$ cat config.mk
export PLATFORM = ihp-sg13g2
export DESIGN_NAME = eth_tx_sched
export DESIGN_NICKNAME = d
export VERILOG_FILES = /design/src/rtl/eth_pkg.sv /design/src/rtl/eth_tx_arb.sv /design/src/rtl/eth_tx_sched.sv
export SDC_FILE = /design/constraint.sdc
export NUM_CORES = 1
export LEC_CHECK = 0
export ABC_AREA = 1
export BUFFER_PORTS_ARGS = -buffer_cell sg13g2_buf_2
export CORE_ASPECT_RATIO = 1.1
export CORE_MARGIN = 22
export CORE_UTILIZATION = 45
export CTS_BUF_LIST = sg13g2_buf_4 sg13g2_buf_8
export CTS_CLUSTER_DIAMETER = 120
export DETAILED_ROUTE_END_ITERATION = 10
export GPL_ROUTABILITY_DRIVEN = 0
export PLACE_DENSITY = 0.73
export SLEW_MARGIN = 10
export SYNTH_ARGS = -nofsm -noshare
export SYNTH_HDL_FRONTEND = slang
export SYNTH_HIERARCHICAL = 1
export SYNTH_SLANG_ARGS = --single-unit
$ cat constraint.sdc
create_clock -name clk -period 2.1 [get_ports clk]
set_clock_uncertainty 0.15 [all_clocks]
set_input_delay 0.63 -clock clk [delete_from_list [all_inputs] [get_ports clk]]
set_output_delay 0.63 -clock clk [all_outputs]
set_load 0.05 [all_outputs]
$ cat src/rtl/eth_pkg.sv
// Shared types and default timing constants for the 10BASE-T tx scheduler.
// Holds the FSM state enum, MAC source select codes and bit-time defaults.
package eth_pkg;

  typedef enum logic [2:0] {
    IDLE,
    START,
    WAIT,
    BUSY,
    IFG,
    NLP
  } state_e;

  localparam logic SRC_AUD = 1'b0;
  localparam logic SRC_CTL = 1'b1;

  localparam int IFG_BITS   = 96;
  localparam int NLP_PERIOD = 160000;
  localparam int NLP_WIDTH  = 1;
  localparam int START_TMO  = 8;

  // Counter width able to hold 0..n-1 (never narrower than 1 bit).
  function automatic int cnt_w(input int n);
    return (n < 2) ? 1 : $clog2(n);
  endfunction

endpackage

$ cat src/rtl/eth_tx_arb.sv
// 2-way arbiter between audio and control frame sources.
// Ports: clk, rst, aud_req_i, ctl_req_i, upd_i (commit grant) -> any_o, sel_o.
// ETH_TX_SCHED_AUD_PRIO_EN selects strict audio priority instead of round-robin.
module eth_tx_arb
  import eth_pkg::*;
(
  input  logic clk,
  input  logic rst,
  input  logic aud_req_i,
  input  logic ctl_req_i,
  input  logic upd_i,
  output logic any_o,
  output logic sel_o
);

  assign any_o = aud_req_i | ctl_req_i;

`ifdef ETH_TX_SCHED_AUD_PRIO_EN

  // Audio always wins; no pointer state is kept.
  assign sel_o = aud_req_i ? SRC_AUD : SRC_CTL;

  logic unused_prio;
  assign unused_prio = &{1'b0, clk, rst, upd_i};

`else

  // prio_q names the source that wins the next tie.
  logic prio_q;
  logic prio_d;

  always_comb begin
    sel_o = SRC_AUD;
    if (aud_req_i && ctl_req_i) begin
      sel_o = prio_q;
    end else if (ctl_req_i) begin
      sel_o = SRC_CTL;
    end
  end

  always_comb begin
    prio_d = prio_q;
    if (upd_i) begin
      prio_d = ~sel_o;
    end
  end

  always_ff @(posedge clk or posedge rst) begin
    if (rst) begin
      prio_q <= SRC_AUD;
    end else begin
      prio_q <= prio_d;
    end
  end

`endif

endmodule

$ cat src/rtl/eth_tx_sched.sv
// Shares one 10BASE-T MAC between audio and control sources; enforces the
// inter-frame gap and emits normal link pulses while the line is idle.
// Ports: clk, rst, eth_clk_stb, aud_req, ctl_req, mac_busy in;
//        aud_gnt, ctl_gnt, mac_start, mac_src, nlp_out, err_tmo out.
// Macro ETH_TX_SCHED_AUD_PRIO_EN: strict audio priority in the arbiter.
module eth_tx_sched #(
  parameter int IFG_BITS   = 96,
  parameter int NLP_PERIOD = 160000,
  parameter int NLP_WIDTH  = 1,
  parameter int START_TMO  = 8
) (
  input  logic clk,
  input  logic rst,
  input  logic eth_clk_stb,
  input  logic aud_req,
  input  logic ctl_req,
  output logic aud_gnt,
  output logic ctl_gnt,
  output logic mac_start,
  output logic mac_src,
  input  logic mac_busy,
  output logic nlp_out,
  output logic err_tmo
);

  import eth_pkg::*;

  localparam int IW = cnt_w(NLP_PERIOD);
  localparam int GW = cnt_w(IFG_BITS);
  localparam int LW = cnt_w(NLP_WIDTH);
  localparam int TW = cnt_w(START_TMO + 1);

  localparam logic [IW-1:0] IDLE_LAST = IW'(NLP_PERIOD - 1);
  localparam logic [GW-1:0] IFG_LAST  = GW'(IFG_BITS - 1);
  localparam logic [LW-1:0] NLP_LAST  = LW'(NLP_WIDTH - 1);
  localparam logic [TW-1:0] TMO_LAST  = TW'(START_TMO - 1);

  state_e        state_q;
  logic [IW-1:0] idle_cnt_q;
  logic [GW-1:0] ifg_cnt_q;
  logic [LW-1:0] nlp_cnt_q;
  logic [TW-1:0] tmo_cnt_q;
  logic          aud_gnt_q;
  logic          ctl_gnt_q;
  logic          mac_start_q;
  logic          mac_src_q;
  logic          nlp_q;
  logic          err_q;

  logic arb_any;
  logic arb_sel;
  logic arb_upd;

  assign arb_upd = (state_q == IDLE) && arb_any;

  eth_tx_arb u_arb (
    .clk       (clk),
    .rst       (rst),
    .aud_req_i (aud_req),
    .ctl_req_i (ctl_req),
    .upd_i     (arb_upd),
    .any_o     (arb_any),
    .sel_o     (arb_sel)
  );

  always_ff @(posedge clk or posedge rst) begin
    if (rst) begin
      state_q     <= IDLE;
      idle_cnt_q  <= '0;
      ifg_cnt_q   <= '0;
      nlp_cnt_q   <= '0;
      tmo_cnt_q   <= '0;
      aud_gnt_q   <= 1'b0;
      ctl_gnt_q   <= 1'b0;
      mac_start_q <= 1'b0;
      mac_src_q   <= 1'b0;
      nlp_q       <= 1'b0;
      err_q       <= 1'b0;
    end else begin
      mac_start_q <= 1'b0;
      unique case (state_q)
        IDLE: begin
          // A pending request beats a link-timer expiry on the same clk.
          if (arb_any) begin
            state_q     <= START;
            mac_start_q <= 1'b1;
            aud_gnt_q   <= (arb_sel == SRC_AUD);
            ctl_gnt_q   <= (arb_sel == SRC_CTL);
            mac_src_q   <= arb_sel;
            idle_cnt_q  <= '0;
          end else if (eth_clk_stb) begin
            if (idle_cnt_q == IDLE_LAST) begin
              state_q    <= NLP;
              idle_cnt_q <= '0;
              nlp_q      <= 1'b1;
              nlp_cnt_q  <= '0;
            end else begin
              idle_cnt_q <= idle_cnt_q + 1'b1;
            end
          end
        end
        START: begin
          // The START clk counts toward the busy-rise timeout.
          state_q   <= WAIT;
          tmo_cnt_q <= TW'(1);
        end
        WAIT: begin
          if (mac_busy) begin
            state_q <= BUSY;
          end else if (tmo_cnt_q == TMO_LAST) begin
            state_q   <= IFG;
            err_q     <= 1'b1;
            aud_gnt_q <= 1'b0;
            ctl_gnt_q <= 1'b0;
            mac_src_q <= 1'b0;
            ifg_cnt_q <= '0;
          end else begin
            tmo_cnt_q <= tmo_cnt_q + 1'b1;
          end
        end
        BUSY: begin
          if (!mac_busy) begin
            state_q   <= IFG;
            aud_gnt_q <= 1'b0;
            ctl_gnt_q <= 1'b0;
            mac_src_q <= 1'b0;
            ifg_cnt_q <= '0;
          end
        end
        IFG: begin
          if (eth_clk_stb) begin
            if (ifg_cnt_q == IFG_LAST) begin
              state_q   <= IDLE;
              ifg_cnt_q <= '0;
            end else begin
              ifg_cnt_q <= ifg_cnt_q + 1'b1;
            end
          end
        end
        NLP: begin
          if (eth_clk_stb) begin
            if (nlp_cnt_q == NLP_LAST) begin
              state_q   <= IFG;
              nlp_q     <= 1'b0;
              nlp_cnt_q <= '0;
              ifg_cnt_q <= '0;
            end else begin
              nlp_cnt_q <= nlp_cnt_q + 1'b1;
            end
          end
        end
        default: begin
          state_q <= IDLE;
        end
      endcase
    end
  end

  assign aud_gnt   = aud_gnt_q;
  assign ctl_gnt   = ctl_gnt_q;
  assign mac_start = mac_start_q;
  assign mac_src   = mac_src_q;
  assign nlp_out   = nlp_q;
  assign err_tmo   = err_q;

endmodule

## Yosys cells after proc, flatten, opt, wreduce, memory -nomap -nowiden

Cells that the tools add are included.
Widths: inputs -> output; s select.

| word-level totals | value |
|---|---|
| bits in registers | 39 |
| input port bits | 6 |

| cells by class | value |
|---|---|
| add/subtract/negate cells | 4 |
| muxes and demuxes | 48 |
| reduce and logical (&&, ||, !) cells | 16 |
| bitwise logic cells | 3 |
| eq/ne operators | 23 |

Operators by type and width:

| cell | number |
|---|---|
| $mux 18 | 3 |
| $mux 7 | 7 |
| $mux 3 | 10 |
| $pmux 7 s4 | 1 |
| $ne 2x2->1 const B | 11 |
| $mux 1 | 19 |
| $add 18x1->18 const B | 1 |
| $eq 18x18->1 const B | 1 |
| $pmux 3 s6 | 1 |
| $reduce_and 5->1 | 2 |
| $mux 4 | 2 |
| $pmux 4 s2 | 1 |
| $reduce_and 8->1 | 1 |
| $add 7x1->7 const B | 1 |
| $eq 7x7->1 const B | 1 |
| $reduce_and 7->1 | 1 |
| $eq 3x2->1 const B | 2 |
| $eq 3x3->1 const B | 2 |
| $ne 3x3->1 const B | 2 |
| $pmux 1 s3 | 2 |
| $reduce_and 3->1 | 2 |
| $reduce_and 6->1 | 1 |
| $reduce_bool 2->1 | 3 |
| $add 4x1->4 const B | 1 |
| 13 further kinds | 16 |

## Longest topological paths before layout

Gate-level depths: netlist of run 1.

| depth | value |
|---|---|
| depth in word-level cells | 5 |
| gate-level depth with buffers | 12 |
| mapped depth without buffers | 12 |

## Hierarchy

Netlist of run 1, hierarchy kept.

By module, submodules not included:

| module | sequential area each (µm²) | cells each | area an instance (µm²) | times used |
|---|---|---|---|---|
| eth_tx_sched | 1812.6 | 248 | 3507.1 | 1 |
| eth_tx_arb | 49.0 | 10 | 128.8 | 1 |

## Worst setup path before layout of run 1

OpenSTA, ideal clock, no wires.

| timing path | value |
|---|---|
| kind | input-to-reg |
| start point | input port aud_req |
| end point | register idle_cnt_q[10] |
| library setup time | 0.123 ns |
| cell stages on the path | 9 |
| path slack | 0.478 ns |
| arrival time | 1.348 ns |
| data required time | 1.827 ns |
| path buffers | 0 |
| cell sequence | or2_1 > inv_1 > nor2_2 > nor2_2 > nor2_1 > nand2_1 > inv_1 > o21ai_1 > a21oi_1 |

| between the ends | value |
|---|---|
| longest elaborated chain between the ends | 3 |
| elaborated cells between the ends (all ways) | 4 |
| classes of those cells | mux: 1; bitwise: 1; reduce/logical: 2 |

RTL lines:

| item | RTL line | text |
|---|---|---|
| start, declared | eth_tx_sched.sv:15 | `input logic aud_req,` |
| $or 1x1->1 * | eth_tx_arb.sv:16 | `assign any_o = aud_req_i \| ctl_req_i;` |
| $reduce_bool 2->1 (no line) | -- |  |
| $reduce_and 2->1 (no line) | -- |  |
| end signal, assigned | eth_tx_sched.sv:98 | `idle_cnt_q <= idle_cnt_q + 1'b1;` |
| end, declared | eth_tx_sched.sv:39 | `logic [IW-1:0] idle_cnt_q;` |

Mark *: on every way between the ends. The rest lies on a longest branch, timed or not.
A chain may end at the register's enable or synchronous reset.

## Final worst setup path of run 1

| timing path | value |
|---|---|
| start point | register idle_cnt_q[0] |
| end point | register idle_cnt_q[16] |

| between the ends | value |
|---|---|
| longest elaborated chain between the ends | 4 |
| elaborated cells between the ends (all ways) | 5 |
| classes of those cells | add/sub: 1; eq/ne: 1; mux: 3 |

RTL lines:

| item | RTL line | text |
|---|---|---|
| $add 18x1->18 or $eq 18x18->1 (tied branches) | eth_tx_sched.sv:98, eth_tx_sched.sv:92 |  |
| $mux 18 * | eth_tx_sched.sv:92 | `if (idle_cnt_q == IDLE_LAST) begin` |
| $mux 18 * | eth_tx_sched.sv:91 | `end else if (eth_clk_stb) begin` |
| $mux 18 * | eth_tx_sched.sv:84 | `if (arb_any) begin` |

Mark *: on every way between the ends. The rest lies on a longest branch, timed or not. The select of a mux whose other input is x is not followed.

==> run summary, run 1 <==
status -> complete, no violations
crit path DAT -> 1520 ps
standard-cell row count -> 24
Synthesis Warnings -> 4
Fin. Hold Viols -> 0
Power per Cell Area -> 541 nW/um^2
WL per Instance -> 18.7 um
max_slew headroom -> 90.9%
synth cell count leaders -> inv_1 (50), dfrbpq_1 (38), nand2_1 (31), nor2_1 (31), nand3_1 (18)
final core utilization -> 50.9%
post-CTS resize count -> 0
clk sink count -> 38
HPWL Detailed -> 4.21 mm
Post-Syn Instances -> 258
synth top area cells -> dfrbpq_1 (51%), inv_1 (7.5%), nand2_1 (6.2%), nor2_1 (6.2%), nand3_1 (4.5%)
Initial Util -> 46.9%
fillers -> 448
Min-Delay Path Depth -> 1
layout cell share with drive strength beyond 1 -> 14.2%
vias in the first global route -> 1,685
Leakage -> 254 nW
wirelength, routed -> 5.40 mm
synthesized cell area -> 3640 um^2
# diodes -> 0
DRT Pass-1 Iters -> 4
post-synth top area cell -> dfrbpq_1
critical path class -> reg2reg
Bufs on Longest Clock Path -> 2
Clk network pwr share -> 15.1%
syn_area_per_cell -> 14.1 um^2
RSZ-0062 raised after global routing -> false
final cycle utilization of the critical path -> 74.7%
Fin Setup TNS -> 0 ps
Antenna Nets Post-Route -> 0
post-layout minimum cycle time -> 1570 ps
P_int -> 1.52 mW
largest net degree at the start of global routing -> 9
Worst Setup Start Kind -> register
total track usage -> 4.49%
final-report setup violation count -> 0
RR Endpoint -> idle_cnt_q[16]$_DFFE_PP0P_
Distinct cells, synth -> 21
antenna violations before repair -> 0
hold_sp -> tmo_cnt_q[3]$_DFFE_PP0P_
Max Clk Rate -> 637 MHz
Combinational Power Share -> 27.2%
CP endpoint kind -> register
postcts setup bufs -> 0
TritonCTS buffer count -> 9
Clock Pin Slew Worst Setup and Hold Paths -> 40 ps
area of the multi-input gates -> 1480 um^2
origin of the critical flop-to-flop path -> idle_cnt_q[0]$_DFFE_PP0P_
Hold EP -> tmo_cnt_q[3]$_DFFE_PP0P_
max cap viols -> 0
CP bufs+invs -> 1
CTS tree -> done
H-tree depth -> 3
DRC -> 0
worst slew pin tran -> 228 ps
pins over their fanout limit -> 0
worst vdd ir -> 0.00326 V
Critical Path Most Common Cell -> nand3_1
vias per inst -> 5.85
count leader, synth -> inv_1
Die Y -> 138 um
Register Area -> 1860 um^2
first-pass GRT wire length -> 9.19 mm
root buffer cell -> buf_4
Seq/Total Area, Yosys -> 51.2%
core footprint -> 7750 um^2
r2r setup slk -> 530 ps
Area growth syn-to-layout -> 8.53%
critical path's largest stage delay -> 220 ps
sequential share of power -> 57.8%
Reg2Reg Depth -> 10
Worst Path Max Fanout -> 4
final net count -> 295
fin area -> 3950 um^2
worst hold path class -> reg2reg
global route overflow -> 0
Top delay family on crit path -> simple AND/OR/NAND/NOR gates
Switching Share -> 29.0%
#FFs+latches synth -> 38
Well Taps -> 0
Post-synth top flop -> dfrbpq_1
CP max stage cell -> dfrbpq_1
Vias -> 1,690
Pins Over Slew Limit -> 0
NetSw -> 620 uW
initial drt markers -> 111
Die Area -> 17,900 um^2
hold_buf cts -> 0
Top Ports -> 12
Syn Nets -> 264
port bufs -> 11
Die X -> 130 um
Crit. Startpoint -> idle_cnt_q[0]$_DFFE_PP0P_
Synth top area share -> 51.2%
Post-Place Cell Area -> 3800 um^2
latest clock arrival within the worst-skew pair -> 230 ps
critical path, cell by cell -> nand2_2 > nor2_2 > nand3_1 > nor3_2 > nand3_1 > nor3_2 > inv_1 > nand2_1 > nand3_1 > o21ai_1
WP data required -> 2050 ps
==> through the flow <==
stage	power, mW	setup slack [ps]	hold WS (ps)	std cells
floorplan	1.67	469	108	258
global placement	1.82	364	118	278
detailed placement	1.83	301	132	278
CTS	2.15	538	145	289
global route	2.26	374	156	289
finish	2.14	531	141	289
==> sequential cells by signal, summed over array words and instances, names as in the netlist <==
name	cells
tmo_cnt_q	4
nlp_out	1
state_q	3
err_tmo	1
u_arb/prio_q	1
mac_start	1
ifg_cnt_q	7
aud_gnt	1
idle_cnt_q	18
mac_src	1
==> final cells by class <==
cell class / instances / area share, %
Sequential cell: 38 / 47.2
Multi-Input combinational cell: 167 / 37.5
Inverter: 52 / 7.26
Timing Repair Buffer: 21 / 4.46
Clock buffer: 9 / 3.31
Clock inverter: 2 / 0.276
==> power groups by stage <==
stage	combinational [mW]	sequential, mW	clock, mW
after detailed placement	0.580	1.25	0
final	0.580	1.23	0.322
after global routing	0.659	1.24	0.357
after floorplan	0.370	1.30	0
after CTS	0.585	1.23	0.333
after global placement	0.573	1.24	0
==> cell families after synthesis <==
kind of cell,share of synthesized area (%)
compound gates,11.1
buf+inv,8.08
flops,51.2
simple gates,29.6
==> metal layers <==
layer / vias to the layer above / routed length (um) / global-route usage (%)
Metal1: 912 / - / -
Metal2: 749 / 3050 / 12.3
Metal3: 29 / 2250 / 6.41
Metal4: 0 / 97 / 0
Metal5: - / 0 / 0
==> worst register-to-register path: stages, from the launching register on <==
cell and delay (ps):
dfrbpq_1 220, nand2_2 80, nor2_2 110, nand3_1 150, nor3_2 140, nand3_1 220, nor3_2 150, inv_1 70
nand2_1 40, nand3_1 70, o21ai_1 40
==> cells in the final DEF (no fill, tap or decap), types with 5 or more instances in the layout <==
master | Yosys | routed
inv_1 | 50 | 52
dfrbpq_1 | 38 | 38
nand2_1 | 31 | 31
nor2_1 | 31 | 31
nand3_1 | 18 | 18
o21ai_1 | 17 | 17
a21oi_1 | 17 | 17
nor3_1 | 15 | 15
buf_2 | 0 | 13
buf_4 | 0 | 9
buf_1 | 1 | 8
nor2_2 | 7 | 7
nand2_2 | 7 | 7
nand2b_1 | 6 | 6
a21o_1 | 5 | 5
==> worst max path at each step <==
stage / cells after the start / slack [ps] / endpoint
after global routing: 12 / 370 / tmo_cnt_q[1]$_DFFE_PP0P_
final: 10 / 530 / idle_cnt_q[16]$_DFFE_PP0P_
after CTS: 10 / 540 / idle_cnt_q[16]$_DFFE_PP0P_
after floorplan: 1 / 470 / aud_gnt$_DFFE_PP0P_
after global placement: 10 / 360 / ifg_cnt_q[2]$_DFFE_PP0P_
after detailed placement: 8 / 300 / idle_cnt_q[0]$_DFFE_PP0P_
No activity file was read; power rests on OpenSTA's default activity.
==> run 2: changes to the inputs <==
==> constraint.sdc (replaced) <==
create_clock -name clk -period 1.55 [get_ports clk]
set_clock_uncertainty 0.15 [all_clocks]
set_input_delay 0.465 -clock clk [delete_from_list [all_inputs] [get_ports clk]]
set_output_delay 0.465 -clock clk [all_outputs]
set_load 0.05 [all_outputs]
==> run 2 against run 1 <==
Compared with the run above: sequential share of layout area decreased by 2.0 points; worst hold slack got worse by 4.5 ps; final area increased by 4.9%.
==> run summary, run 2 (same netlist as run 1, synthesis figures left out) <==
status -> complete, no violations
Vias -> 1,763
Register Area -> 1870 um^2
hold_buf cts -> 0
vias per inst -> 5.71
# diodes -> 0
vias in the first global route -> 1,714
critical path class -> reg2reg
most common cell after layout, fill and taps aside -> inv_1
wirelength, routed -> 5.60 mm
final-report setup violation count -> 0
worst hold path class -> reg2reg
CP endpoint kind -> register
Bufs on Longest Clock Path -> 2
critical path's largest stage delay -> 190 ps
layout cell share with drive strength beyond 1 -> 18.1%
initial drt markers -> 99
core footprint -> 7750 um^2
root buffer cell -> buf_4
antenna violations before repair -> 0
biggest regs -> idle_cnt_q x18, ifg_cnt_q x7, tmo_cnt_q x4
final net count -> 315
critical path, cell by cell -> nand2_2 > nor2_2 > nand3_1 > nor2_1 > inv_1 > nor2_2 > a21oi_2 > nor4_2 > buf_2 > nand2_2 > o21ai_1
Die Area -> 17,900 um^2
HPWL Detailed -> 4.29 mm
pins over their fanout limit -> 0
WP data required -> 1500 ps
Antenna Nets Post-Route -> 0
Well Taps -> 0
largest net degree at the start of global routing -> 9
Die X -> 130 um
Clock Pin Slew Worst Setup and Hold Paths -> 40 ps
standard-cell row count -> 24
Fin. Hold Viols -> 0
Tot Pwr -> 3.00 mW
max cap viols -> 0
final cycle utilization of the critical path -> 95.7%
port bufs -> 11
Largest register FFs -> 18
CP max stage cell -> dfrbpq_2
DRC -> 0
TritonCTS buffer count -> 9
total track usage -> 4.53%
register with the most flip-flops -> idle_cnt_q
post-layout minimum cycle time -> 1480 ps
Max Clk Rate -> 674 MHz
WL per Instance -> 18.1 um
Worst Setup Start Kind -> register
H-tree depth -> 3
Power per Cell Area -> 725 nW/um^2
Top Ports -> 12
Worst Path Max Fanout -> 4
max_slew headroom -> 92.0%
Initial Util -> 46.9%
global route overflow -> 0
latest clock arrival within the worst-skew pair -> 220 ps
worst vdd ir -> 0.00861 V
fillers -> 448
Pins Over Slew Limit -> 0
clk sink count -> 38
RSZ-0062 raised after global routing -> true
Die Y -> 138 um
Leakage -> 242 nW
worst slew pin tran -> 200 ps
DRT Pass-1 Iters -> 4
final core utilization -> 53.4%
CTS tree -> done
Area growth syn-to-layout -> 13.8%
area of the multi-input gates -> 1510 um^2
first-pass GRT wire length -> 9.48 mm
commonest non-fill, non-tap cells in the layout -> inv_1 (51), dfrbpq_1 (34), nand2_1 (29)
crit path DAT -> 1430 ps
[run 2: metrics by stage]
| step | hold slack [ps] | instance area, um^2 | setup TNS, ps | setup slack (ps) | instances |
|---|---|---|---|---|---|
| after floorplan | 108 | 3640 | 0 | 84.1 | 258 |
| after global placement | 117 | 3880 | 0 | 48.3 | 288 |
| after detailed placement | 121 | 3880 | -5.77 | -5.77 | 288 |
| after CTS | 134 | 4030 | 0 | 59.2 | 299 |
| after global routing | 157 | 4140 | -412 | -78.0 | 309 |
| final | 136 | 4140 | 0 | 67.2 | 309 |
[run 2: area by class of cell]
type                    count  area share (%)
repair buffers             41            8.02
multi-input cells         167            36.4
inverters                  52            6.97
flip-flops and latches     38            45.2
clock buffers               9            3.16
clock inverters             2           0.263
[run 2: routing by layer]
| layer | track usage (%) | wire, um | vias up |
|---|---|---|---|
| Metal5 | 0 | 12 | - |
| Metal4 | 0 | 165 | 4 |
| Metal3 | 6.95 | 2420 | 36 |
| Metal2 | 11.8 | 3010 | 769 |
| Metal1 | - | - | 954 |
[run 2: path summary, 6_finish.rpt]
path / from / cells past startpoint / end / slack, ps
hold reg to reg: tmo_cnt_q[1]$_DFFE_PP0P_ / 2 / tmo_cnt_q[1]$_DFFE_PP0P_ / 140
setup / recovery: idle_cnt_q[1]$_DFFE_PP0P_ / 11 / state_q[2]$_DFFE_PP0P_ / 70
min in group asynchronous: rst / 2 / u_arb/prio_q$_DFFE_PP0P_ / 300
max in group asynchronous: rst / 3 / idle_cnt_q[11]$_DFFE_PP0P_ / 550
hold / removal: tmo_cnt_q[1]$_DFFE_PP0P_ / 2 / tmo_cnt_q[1]$_DFFE_PP0P_ / 140
setup reg to reg: idle_cnt_q[1]$_DFFE_PP0P_ / 11 / state_q[2]$_DFFE_PP0P_ / 70
[run 2: report_power, final]
part           total, mW  switching [mW]  internal [mW]
clock network      0.428           0.212          0.216
logic              0.888           0.586          0.302
registers           1.68          0.0849           1.60
total               3.00           0.882           2.12
[run 2: timing repair]
| action | CTS | global route |
|---|---|---|
| hold endpoints to repair | 0 | 0 |
| setup buffers | 0 | 10 |
| gates resized for setup | 0 | 14 |
| setup endpoints to repair | 0 | 15 |
[run 2: critical path: cells and delay by family (launching register included)]
kind,cells,cell delay [ps]
buffers and inverters,2,200
AO/OA/AOI/OAI,2,120
AND/OR/NAND/NOR,7,710
flip-flops,1,190
==> run 3: changes to the inputs <==
--- a/config.mk
+++ b/config.mk
@@ -15,6 +15,7 @@
 export DETAILED_ROUTE_END_ITERATION = 10
 export GPL_ROUTABILITY_DRIVEN = 0
 export PLACE_DENSITY = 0.73
+export SETUP_SLACK_MARGIN = 0.4
 export SLEW_MARGIN = 10
 export SYNTH_ARGS = -nofsm -noshare
 export SYNTH_HDL_FRONTEND = slang
==> run 3 against run 2 <==
Compared with the run above: total power increased by 24%; sequential share of layout area decreased by 8.5 points; critical path depth unchanged; highest routed layer is now Metal4; register-to-register slack hardly changed; largest power group unchanged.
==> run summary, run 3 (same netlist as run 1, synthesis figures left out) <==
WP data required -> 1500 ps
latest clock arrival within the worst-skew pair -> 230 ps
worst slew pin tran -> 237 ps
total track usage -> 5.50%
Critical Path Most Common Cell -> nand3_1
Initial Util -> 46.9%
max cap viols -> 0
WL per Instance -> 19.3 um
TritonCTS buffer count -> 9
biggest regs -> idle_cnt_q x18, ifg_cnt_q x7, tmo_cnt_q x4
register with the most flip-flops -> idle_cnt_q
Final WS setup -> 64.6 ps
port bufs -> 11
max_slew headroom -> 90.5%
Area growth syn-to-layout -> 41.8%
Top Ports -> 12
Largest register FFs -> 18
critical path's largest stage delay -> 200 ps
standard-cell row count -> 24
critical path, cell by cell -> nand2_2 > nor2_2 > nand3_1 > nor3_2 > nand3_1 > buf_1 > inv_2 > nand3_1 > nand2_1 > nand3_1 > o21ai_1
commonest non-fill, non-tap cells in the layout -> buf_1 (82), inv_1 (38), nand2_1 (25)
root buffer cell -> buf_4
vias per inst -> 5.32
Non-Filler Instances -> 390
DRT Pass-1 Iters -> 4
Worst Setup Start Kind -> register
Vias -> 2,076
initial drt markers -> 121
Fin. Hold Viols -> 0
final hold slack -> 151 ps
crit path DAT -> 1440 ps
vias in the first global route -> 1,884
post-layout minimum cycle time -> 1490 ps
Max Clk Rate -> 673 MHz
RSZ-0062 raised after global routing -> true
CTS tree -> done
# diodes -> 0
CP endpoint kind -> register
Leakage -> 199 nW
pins over their fanout limit -> 0
status -> complete, no violations
HPWL Detailed -> 4.12 mm
Die Area -> 17,900 um^2
Power per Cell Area -> 720 nW/um^2
final net count -> 391
Place WS -> 60.4 ps
first-pass GRT wire length -> 11.2 mm
global route overflow -> 0
layout cell share with drive strength beyond 1 -> 35.4%
CP max stage cell -> dfrbpq_2
worst hold path class -> reg2reg
critical path class -> reg2reg
fin area -> 5160 um^2
worst vdd ir -> 0.0172 V
Worst Path Max Fanout -> 3
antenna violations before repair -> 0
core footprint -> 7750 um^2
final-report setup violation count -> 0
Die Y -> 138 um
Bufs on Longest Clock Path -> 2
clk sink count -> 38
DRC -> 0
H-tree depth -> 3
r2r setup slk -> 60 ps
most common cell after layout, fill and taps aside -> buf_1
largest net degree at the start of global routing -> 9
Fin Setup TNS -> 0 ps
final cycle utilization of the critical path -> 95.8%
Pins Over Slew Limit -> 0
wirelength, routed -> 7.54 mm
Well Taps -> 0
Post-Place Cell Area -> 3920 um^2
Antenna Nets Post-Route -> 0
Die X -> 130 um
DP Cell Count -> 283
Clock Pin Slew Worst Setup and Hold Paths -> 50 ps
## run 3: worst paths after layout
check,startpoint,endpoint,cells after the start
worst max-delay path,idle_cnt_q[0]$_DFFE_PP0P_,idle_cnt_q[14]$_DFFE_PP0P_,11
worst min-delay path,tmo_cnt_q[3]$_DFFE_PP0P_,tmo_cnt_q[3]$_DFFE_PP0P_,1
worst max register to register,idle_cnt_q[0]$_DFFE_PP0P_,idle_cnt_q[14]$_DFFE_PP0P_,11
worst min register to register,tmo_cnt_q[3]$_DFFE_PP0P_,tmo_cnt_q[3]$_DFFE_PP0P_,1
max in group asynchronous,rst,ifg_cnt_q[2]$_DFFE_PP0P_,3
min in group asynchronous,rst,u_arb/prio_q$_DFFE_PP0P_,2
## run 3: stage by stage
step                      power, mW  util, %
final                          3.71     66.5
after global routing           3.91     66.5
after floorplan                2.31        -
after CTS                      3.36     60.6
after global placement         2.53     50.6
after detailed placement       2.54     50.6
## run 3: worst max-delay path, delay by kind of cell (launching register included)
family	cells	cell delay, ps
buffers and inverters	2	150
and+or+nand+nor	8	800
DFF	1	200
AOI/OAI and AO/OA	1	50
## run 3: cell type report
| cell class | instances | area [um^2] |
|---|---|---|
| inverters | 52 | 354 |
| repair buffers | 117 | 1070 |
| flip-flops and latches | 38 | 1890 |
| clock inverters | 7 | 38.1 |
| multi-input cells | 167 | 1670 |
| clock buffers | 9 | 131 |
| fillers | 367 | 2590 |
## run 3: metal layers
| layer | up-vias | track usage [%] | routed length [um] |
|---|---|---|---|
| Metal5 | - | 0 | 0 |
| Metal3 | 58 | 7.22 | 2720 |
| Metal2 | 906 | 15.6 | 4490 |
| Metal4 | 0 | 0.336 | 331 |
| Metal1 | 1112 | - | - |
## run 3: power by group
part,switching (mW),internal [mW],total [mW]
registers,0.0942,1.62,1.72
logic,0.831,0.701,1.53
clock network,0.240,0.227,0.467
## run 3: timing repair
action,4_1_cts,5_1_grt
resized for setup,55,44
hold endpoints to repair,0,0
hold buffers,0,0
setup buffers,54,37
setup endpoints to repair,40,41
pin swaps,28,30
